`config.mk`:
```
export PLATFORM = asap7
export DESIGN_NAME = idma_legacy_mchan_arbiter
export DESIGN_NICKNAME = d
export VERILOG_FILES = /design/src/rtl/idma_legacy_mchan_arbiter.sv
export SDC_FILE = /design/constraint.sdc
export NUM_CORES = 1
export LEC_CHECK = 0
export BUFFER_PORTS_ARGS = -buffer_cell BUFx2_ASAP7_75t_R
export CORE_ASPECT_RATIO = 1.5
export CORE_MARGIN = 0.75
export CORE_UTILIZATION = 46
export CORNER = BC
export DETAILED_ROUTE_END_ITERATION = 10
export HOLD_SLACK_MARGIN = 10.0
export PLACE_DENSITY = 0.86
export SYNTH_ARGS = -nofsm -noshare
export SYNTH_HDL_FRONTEND = slang
export SYNTH_SLANG_ARGS = --single-unit
```
`constraint.sdc`:
```
# times in ps, capacitances in fF
create_clock -name clk_i -period 680 [get_ports clk_i]
set_input_delay 34 -clock clk_i [delete_from_list [all_inputs] [get_ports clk_i]]
set_output_delay 34 -clock clk_i [all_outputs]
set_load 1 [all_outputs]
```
`src/rtl/idma_legacy_mchan_arbiter.sv`:
```
// Round-robin front end that merges several legacy 1D burst request ports onto
// one backend. It tracks which channel owns each in-flight transfer and routes each completion back.

package idma_legacy_mchan_pkg;

   typedef struct packed {
      logic [31:0] num_bytes;
      logic [31:0] src_addr;
      logic [31:0] dst_addr;
      logic        decouple_rw;
      logic        deburst;
      logic        serialize;
   } burst_req_t;

endpackage

// Handshakes: a channel transfer happens in a cycle where chan_valid_i[c] and
// chan_ready_o[c] are both high; a backend transfer happens in a cycle where
// be_valid_o and be_ready_i are both high. be_req_o is held while be_valid_o && !be_ready_i.
module idma_legacy_mchan_arbiter #(
   parameter int unsigned NumChan    = 4,
   parameter int unsigned TrackDepth = 8,
   parameter type         burst_req_t = idma_legacy_mchan_pkg::burst_req_t,
   parameter int unsigned CntWidth   = $clog2(TrackDepth + 1)
) (
   input  logic                               clk_i,
   input  logic                               rst_i,
   input  burst_req_t [NumChan-1:0]           chan_req_i,
   input  logic [NumChan-1:0]                 chan_valid_i,
   output logic [NumChan-1:0]                 chan_ready_o,
   output logic [NumChan-1:0]                 chan_complete_o,
   output logic [NumChan-1:0][CntWidth-1:0]   chan_outstanding_o,
   output logic [NumChan-1:0]                 chan_idle_o,
   output burst_req_t                         be_req_o,
   output logic                               be_valid_o,
   input  logic                               be_ready_i,
   input  logic                               be_complete_i,
   input  logic                               be_idle_i,
   output logic                               idle_o,
   output logic                               err_o
);

   localparam int unsigned IdxW = $clog2(NumChan);
   localparam int unsigned PtrW = $clog2(TrackDepth);

   logic [IdxW-1:0]                 rr_q, rr_d;
   logic                            be_valid_q;
   burst_req_t                      be_req_q;
   logic [CntWidth-1:0]             occ_q;
   logic [PtrW-1:0]                 wr_ptr_q, rd_ptr_q;
   logic [IdxW-1:0]                 track_mem [TrackDepth];
   logic [NumChan-1:0][CntWidth-1:0] outst_q;
   logic [NumChan-1:0]              complete_q;
   logic                            err_q;

   logic                            reg_free;
   logic                            track_room;
   logic                            pop;
   logic [IdxW-1:0]                 head;
   logic [NumChan-1:0]              nonzero;
   logic [NumChan-1:0]              eligible;
   logic                            grant_found;
   logic [IdxW-1:0]                 grant_idx;
   logic [IdxW-1:0]                 cand_idx;
   int unsigned                     cand;
   logic                            push;
   logic                            grant_zero;
   logic [NumChan-1:0]              inc_vec;
   logic [NumChan-1:0]              dec_vec;
   logic [NumChan-1:0]              zero_vec;

   assign reg_free   = !be_valid_q || be_ready_i;
   // A completion in the same cycle frees the slot a full tracker needs.
   assign track_room = (occ_q != CntWidth'(TrackDepth)) || be_complete_i;
   assign pop        = be_complete_i && (occ_q != '0);
   assign head       = track_mem[rd_ptr_q];

   always_comb begin
      nonzero  = '0;
      eligible = '0;
      for (int c = 0; c < NumChan; c++) begin
         nonzero[c]  = (chan_req_i[c].num_bytes != '0);
         // Zero-length requests wait for the channel to drain so pulses stay in order.
         eligible[c] = !rst_i && chan_valid_i[c] &&
                       (nonzero[c] ? (reg_free && track_room) : (outst_q[c] == '0));
      end
   end

   always_comb begin
      grant_found = 1'b0;
      grant_idx   = '0;
      cand        = 0;
      cand_idx    = '0;
      for (int i = 0; i < NumChan; i++) begin
         cand     = (int'(rr_q) + i) % NumChan;
         cand_idx = IdxW'(cand);
         if (!grant_found && eligible[cand_idx]) begin
            grant_found = 1'b1;
            grant_idx   = cand_idx;
         end
      end
   end

   always_comb begin
      rr_d = rr_q;
      if (grant_found) begin
         rr_d = (grant_idx == IdxW'(NumChan - 1)) ? '0 : grant_idx + IdxW'(1);
      end
   end

   assign push       = grant_found && nonzero[grant_idx];
   assign grant_zero = grant_found && !nonzero[grant_idx];

   always_comb begin
      chan_ready_o = '0;
      inc_vec      = '0;
      dec_vec      = '0;
      zero_vec     = '0;
      if (grant_found) chan_ready_o[grant_idx] = 1'b1;
      if (push)        inc_vec[grant_idx]      = 1'b1;
      if (grant_zero)  zero_vec[grant_idx]     = 1'b1;
      if (pop)         dec_vec[head]           = 1'b1;
   end

   always_ff @(posedge clk_i or posedge rst_i) begin
      if (rst_i) begin
         rr_q       <= '0;
         be_valid_q <= 1'b0;
         be_req_q   <= '0;
         occ_q      <= '0;
         wr_ptr_q   <= '0;
         rd_ptr_q   <= '0;
         outst_q    <= '0;
         complete_q <= '0;
         err_q      <= 1'b0;
      end else begin
         rr_q       <= rr_d;
         complete_q <= zero_vec | dec_vec;
         if (push) begin
            be_valid_q <= 1'b1;
            be_req_q   <= chan_req_i[grant_idx];
            wr_ptr_q   <= wr_ptr_q + PtrW'(1);
         end else if (be_ready_i) begin
            be_valid_q <= 1'b0;
         end
         if (pop) rd_ptr_q <= rd_ptr_q + PtrW'(1);
         case ({push, pop})
            2'b10:   occ_q <= occ_q + CntWidth'(1);
            2'b01:   occ_q <= occ_q - CntWidth'(1);
            default: occ_q <= occ_q;
         endcase
         for (int c = 0; c < NumChan; c++) begin
            if (inc_vec[c] && !dec_vec[c]) begin
               outst_q[c] <= outst_q[c] + CntWidth'(1);
            end else if (dec_vec[c] && !inc_vec[c]) begin
               outst_q[c] <= outst_q[c] - CntWidth'(1);
            end
         end
         if (be_complete_i && (occ_q == '0)) err_q <= 1'b1;
      end
   end

   // Tracker storage needs no reset: occupancy and pointers define validity.
   always_ff @(posedge clk_i) begin
      if (push) track_mem[wr_ptr_q] <= grant_idx;
   end

   always_comb begin
      chan_idle_o = '0;
      for (int c = 0; c < NumChan; c++) begin
         chan_idle_o[c] = (outst_q[c] == '0) && !complete_q[c];
      end
   end

   assign chan_complete_o    = complete_q;
   assign chan_outstanding_o = outst_q;
   assign be_req_o           = be_req_q;
   assign be_valid_o         = be_valid_q;
   assign idle_o             = (&chan_idle_o) && be_idle_i && !be_valid_q;
   assign err_o              = err_q;

endmodule

```
==> results of run 1 <==
-- per-layer routing --
layer | routed length, µm | track usage [%] | vias up
M1 | - | - | 5781
M2 | 1520 | 29.1 | 8181
M3 | 2510 | 29.7 | 1506
M4 | 795 | 6.19 | 374
M5 | 399 | 6.89 | 6
M6 | 0 | 0 | 4
M7 | 0 | 0 | -
-- logic make-up (layout without fill, tap and decap cells) --
family / Yosys count / after routing / share of synthesized area, %
buffers and inverters: 257 / 741 / 8.70
adder cells (fa/ha/maj): 8 / 8 / 0.947
AO/OA/AOI/OAI: 377 / 377 / 23.1
flip-flops: 149 / 149 / 33.4
XOR/XNOR: 23 / 23 / 2.24
other: 1 / 133 / 0.0265
AND/OR/NAND/NOR: 578 / 578 / 31.5
-- timing repair --
action / in CTS / in global routing
setup buffers: 0 / 0
hold buffers: 5 / 1
hold endpoints to repair: 26 / 3
-- worst paths after layout --
| kind | from | end | slack, ps | depth (start not counted) |
|---|---|---|---|---|
| min in group asynchronous | rst_i | chan_outstanding_o[3] | 20 | 4 |
| max | occ_q[2] | be_req_o[23] | 139 | 12 |
| min reg2reg | track_mem[3][1] | track_mem[3][1] | 35 | 1 |
| min | be_complete_i | err_o | 17 | 4 |
| max reg2reg | occ_q[2] | be_req_o[23] | 139 | 12 |
| max in group asynchronous | rst_i | be_req_o[45] | 519 | 5 |
-- cells in the mapped netlist (5+ instances only) --
| library cell | count |
|---|---|
| AND2x2 | 310 |
| AND3x1 | 15 |
| AND4x1 | 14 |
| AND5x1 | 6 |
| AO21x1 | 214 |
| BUFx2 | 96 |
| BUFx3 | 5 |
| DFFASRHQNx1 | 133 |
| DFFHQNx1 | 16 |
| FAx1 | 7 |
| INVx1 | 155 |
| NAND2x1 | 25 |
| NOR2x1 | 34 |
| OA211x2 | 109 |
| OA21x2 | 21 |
| OAI21x1 | 16 |
| OR2x2 | 6 |
| OR3x1 | 116 |
| OR4x1 | 46 |
| OR5x1 | 5 |
| XNOR2x2 | 22 |
-- final cells by class --
type,count,area [µm²]
Timing Repair Buffer,554,41.3
Sequential cell,149,55.1
Fill cell,1874,138
Multi-Input combinational cell,986,95.4
Clock buffer,23,6.43
Inverter,155,6.81
Tie cell,133,5.82
Tap cell,170,4.96
Clock inverter,9,0.773
-- power by group through the flow --
stage / clock network, W / registers, W / logic (W)
3_3_place_gp: 0 / 0.000705 / 0.00136
6_report: 0.000433 / 0.000703 / 0.00140
3_5_place_dp: 0 / 0.000708 / 0.00138
5_1_grt: 0.000448 / 0.000712 / 0.00145
4_1_cts: 0.000435 / 0.000701 / 0.00139
2_1_floorplan: 0 / 0.000671 / 0.00110
-- sequential cells by signal, indices dropped and copies added (netlist names) --
register and flops:
chan_complete_o 4, be_req_o 99, be_valid_o 1, err_o 1
wr_ptr_q 3, rr_q 2, rd_ptr_q 3, chan_outstanding_o 16
occ_q 4, track_mem 16
-- stage by stage --
| stage | util, % | hold slack (ps) | cell area (µm²) |
|---|---|---|---|
| final | 61.1 | 17.3 | 217 |
| after CTS | 61.0 | 12.0 | 216 |
| after global routing | 61.1 | 14.5 | 217 |
| after global placement | 58.8 | 35.0 | 208 |
| after floorplan | - | 34.0 | 171 |
| after detailed placement | 58.9 | 35.0 | 209 |
-- worst max-delay path: stages, from the launching register on --
cell and delay, ps:
DFFASRHQNx1 56, AND3x1 25, AO21x1 30, OR4x1 34, NAND2x1 21, AO22x2 22
AOI211x1 20, BUFx6f 35, BUFx3 79, AND2x2 34, OR3x1 21, OA211x2 26
AO21x1 16
==> impl_metrics.csv, run 1 <==
group,metric,value,unit
status,status,"finished, final reports clean",
die,fp.dieW,17.0,µm
pwr,switchingPower,0.000919,W
sta,final.setup_skew,8.82,ps
sta,fin_crit_sh,79.5,%
sta,maxSlewHeadroom,7.82,%
final_layout,area_delta_synth_final,31.4,%
pwr,power_frac_seq,27.7,%
synth,syn_area_per_cell,0.118,µm²
final_layout,mostFrequentLayoutCells,"BUFx2 (541), AND2x2 (310), AO21x1 (212)",
placed_design,place_congestion,0.639,
detailed_routing,drt_iter0_drc,340,
pwr,p_clk_share,17.1,%
sta,rsz0062_at_grt,"no",
synth,syn_area,165,µm²
die,start_util,46.5,%
final_layout,final_common_cell,"BUFx2",
synth,synth.distinct_cells,32,
die,ioPinCount,535,
clock_network,cts_tree,"done",
sta,hold_viol_final,0,
synth,synthFlopType,"DFFASRHQNx1",
final_layout,stdcell_count,2179,
worst_setup_path,crit_path_start_kind,"flip-flop",
pwr,power_frac_comb,55.2,%
grt,grt_max_degree,138,
clock_network,clk_pin_slew,10,ps
pwr,power_density,11700,nW/µm²
synth,synth-seq-cells,149,
pwr,sw_frac_of_total,36.2,%
final_layout,layout-drive-gt1-share,53.0,%
detailed_routing,ant_nets,0,
synth,ys_seq_area_share,33.4,%
die,rows,85,
synth,ys_async_sr_fraction,89.3,%
die,coreArea,354,µm²
sta,slew_violations,0,
min_path,hp-class,"in2reg",
synth,synthCells,1393,
placed_design,pre_cts_ws,192,ps
grt,grt_pass1_vias,14900,
clock_network,cts_buffers,17,
detailed_routing,wl_per_cell,2.40,µm
detailed_routing,drt_wl_total,5220,µm
worst_setup_path,required,733,ps
placed_design,place_inst,2140,
grt,grt_pass1_wl,7710,µm
sta,setup_viol,0,
clock_network,htreeDepth,4,
final_layout,n_antenna_cell,0,
final_layout,final_net_count,2408,
sta,worst_slew_pin_slew,295,ps
worst_setup_path,path_max_fanout,137,
detailed_routing,via_count,15900,
sta,setup_ws,139,ps
clock_network,worstSkewPairLatency,63,ps
placed_design,dp_hpwl,4040,µm
worst_setup_path,worstPathArrival,594,ps
synth,synth_top_area_share,30.6,%
synth,yosysWarnings,1,
synth,yosys.area.top_type,"DFFASRHQNx1",
pwr,total_power,0.00254,W
sta,fin_setup_tns,0,ps
pwr,p_leak,127,nW
grt,gr-total-overflow,0,
clock_network,cts_resized,0,
worst_setup_path,path_class,"reg2reg",
detailed_routing,drc,0,
detailed_routing,viasPerCell,7.27,
sta,fmax,1850,MHz
synth,netlist_top_cells_area,"DFFASRHQNx1 (31%), AND2x2 (16%), AO21x1 (11%), OA211x2 (7.7%), OR3x1 (6.2%)",
clock_network,root_buffer,"BUFx8",
grt,grt_use_total,14.6,%
die,die_area,418,µm²
sta,final.min_clock_period,541,ps
detailed_routing,drt_pre_antenna_iters,4,
clock_network,cts.sinks,149,
placed_design,port_buffers,534,
die,die_h,24.7,µm
worst_setup_path,end_kind,"flip-flop",
pwr,ir_drop,3860,µV
clock_network,cts_buffer_depth,2,
flow_run,cap_violations,0,
pwr,p_int,0.00162,W
No activity file was read; power rests on OpenSTA's default activity.
==> run 2: changes to the inputs <==
==> constraint.sdc (replaced) <==
# times in ps, capacitances in fF
create_clock -name clk_i -period 490 [get_ports clk_i]
set_input_delay 24.5 -clock clk_i [delete_from_list [all_inputs] [get_ports clk_i]]
set_output_delay 24.5 -clock clk_i [all_outputs]
set_load 1 [all_outputs]
==> run 2 against run 1 <==
Net effect:
- cell area grew 2.3%
- total power grew 38%
- worst setup slack lost 110 ps
- clock power grew 32%
- critical path depth is the same
- sequential share of layout area shrank 0.56 points
- routed wire length grew 1.9%
- sequential power grew 38%
- first-iteration DRC count grew 2.9%
- critical path type unchanged
- critical endpoint is now be_req_o[3]
==> impl_metrics.csv, run 2 (synthesis results as in run 1) <==
group,metric,value,unit
sta,rsz0062_at_grt,"no",
clock_network,clk_pin_slew,12,ps
min_path,min_to,"be_req_o[62]",
sta,slew_violations,0,
sta,setup_viol,0,
detailed_routing,drt_pre_antenna_iters,4,
final_layout,largest_reg_flops,99,
worst_setup_path,path_class,"reg2reg",
grt,gr-total-overflow,0,
final_layout,final_common_cell,"BUFx2",
final_layout,nFillCells,1868,
final_layout,area_delta_synth_final,34.4,%
worst_setup_path,r2r-start,"occ_q[2]",
min_path,hp-class,"in2reg",
sta,final.setup_skew,5.24,ps
sta,fmax,2170,MHz
flow_run,cap_violations,0,
detailed_routing,via_count,16200,
final_layout,final_net_count,2475,
clock_network,cts.sinks,149,
final_layout,mostFrequentLayoutCells,"BUFx2 (599), AND2x2 (310), AO21x1 (211)",
placed_design,dp_hpwl,4020,µm
die,die_h,24.7,µm
sta,hold_viol_final,0,
status,status,"finished, final reports clean",
sta,fin_crit_sh,94.2,%
die,rows,85,
sta,hold_slack,11.6,ps
final_layout,n_antenna_cell,0,
final_layout,fin_area,221,µm²
grt,grtUsagem3,30.4,%
pwr,ir_drop,5320,µV
clock_network,root_buffer,"BUFx8",
min_path,whs_path_depth,4,
worst_setup_path,worstPathArrival,513,ps
detailed_routing,ant_nets,0,
clock_network,htreeDepth,4,
pwr,power_density,15900,nW/µm²
grt,grt_max_degree,120,
worst_setup_path,crit_path_start_kind,"flip-flop",
clock_network,cts_buffer_depth,2,
grt,grt_use_total,14.6,%
worst_setup_path,required,542,ps
die,ioPinCount,535,
sta,fin_setup_tns,0,ps
sta,final.min_clock_period,462,ps
detailed_routing,drc,0,
die,start_util,46.5,%
clock_network,cts_tree,"done",
worst_setup_path,worstReg2RegEnd,"be_req_o[3]",
pwr,p_leak,130,nW
worst_setup_path,path_max_fanout,61,
placed_design,place_congestion,0.644,
detailed_routing,drt_wl_total,5320,µm
final_layout,layout-drive-gt1-share,54.6,%
min_path,min_from,"chan_req_i[161]",
grt,grt_pass1_vias,15000,
sta,maxSlewHeadroom,28.7,%
grt,m2_usage,29.7,%
grt,busiest_layer,"M3",
detailed_routing,viasPerCell,7.20,
pwr,total_power,0.00351,W
die,fp.dieW,17.0,µm
die,coreArea,354,µm²
worst_setup_path,rrSetupSlack,28,ps
placed_design,place_area,209,µm²
placed_design,port_buffers,534,
worst_setup_path,end_kind,"flip-flop",
grt,gr-usage-m4,5.87,%
clock_network,worstSkewPairLatency,60,ps
die,die_area,418,µm²
grt,grt_pass1_wl,7770,µm
detailed_routing,drt_iter0_drc,350,
sta,worst_slew_pin_slew,228,ps
worst_setup_path,worstRegToRegCells,12,
detailed_routing,wl_per_cell,2.37,µm
clock_network,cts_buffers,17,
run 2: cell types whose count changed in the layout (fill, tap and decap cells not counted), sizes merged:
cell	delta
BUF	+66
INV	+1
run 2: per-stage QoR:
| step | instances | worst slack [ps] | util, % |
|---|---|---|---|
| after detailed placement | 2147 | 46.4 | 59.0 |
| after floorplan | 1525 | 9.33 | - |
| after CTS | 2241 | 38.4 | 62.3 |
| final | 2246 | 28.3 | 62.5 |
| after global placement | 2147 | 51.1 | 59.0 |
| after global routing | 2246 | 40.4 | 62.5 |
run 2: final cells by class:
cell class	count	area, µm²	area share [%]
Tie cell	133	5.82	2.63
Clock inverter	10	0.875	0.395
Clock buffer	22	5.99	2.71
Inverter	155	6.81	3.07
Tap cell	170	4.96	2.24
Sequential cell	149	55.1	24.9
Multi-Input combinational cell	986	95.4	43.1
Timing Repair Buffer	621	46.5	21.0
run 2: worst max path at each step:
stage	startpoint	endpoint	slack, ps	cells after the start
detailed placement	chan_req_i[296]	occ_q[3]	46	19
global placement	chan_req_i[296]	occ_q[3]	51	19
finish	occ_q[2]	be_req_o[3]	28	12
global route	occ_q[2]	chan_ready_o[0]	40	11
floorplan	rst_i	occ_q[3]	9	18
CTS	occ_q[2]	chan_ready_o[0]	38	11
run 2: per-layer routing:
metal	share of wire (%)	up-vias	routed length (µm)
M6	0	8	0
M4	15	347	777
M5	6.4	8	343
M7	0	-	0
M2	30	8386	1610
M3	49	1504	2590
M1	-	5915	-
run 2: power breakdown:
group / switching, W / total (W) / internal [W]
clock: 0.000215 / 0.000573 / 0.000358
combinational: 0.000920 / 0.00197 / 0.00105
sequential: 0.000157 / 0.000973 / 0.000816
total: 0.00129 / 0.00351 / 0.00222
run 2: critical path, cell delays in order (launching register included):
cell and delay (ps):
DFFASRHQNx1 50, AND3x1 22, AO21x2 27, OR4x1 32
NAND2x1 20, AO22x2 23, AOI211x1 26, BUFx12 31
BUFx6f 46, AND2x2 31, OR3x1 20, OA211x2 26
AO21x1 16
run 2: repair_timing:
action | 4_1_cts | 5_1_grt
endpoints found under the setup margin | 0 | 15
resized for setup | 0 | 7
hold buffers | 62 | 0
hold endpoints to repair | 82 | 0
setup buffers | 0 | 2
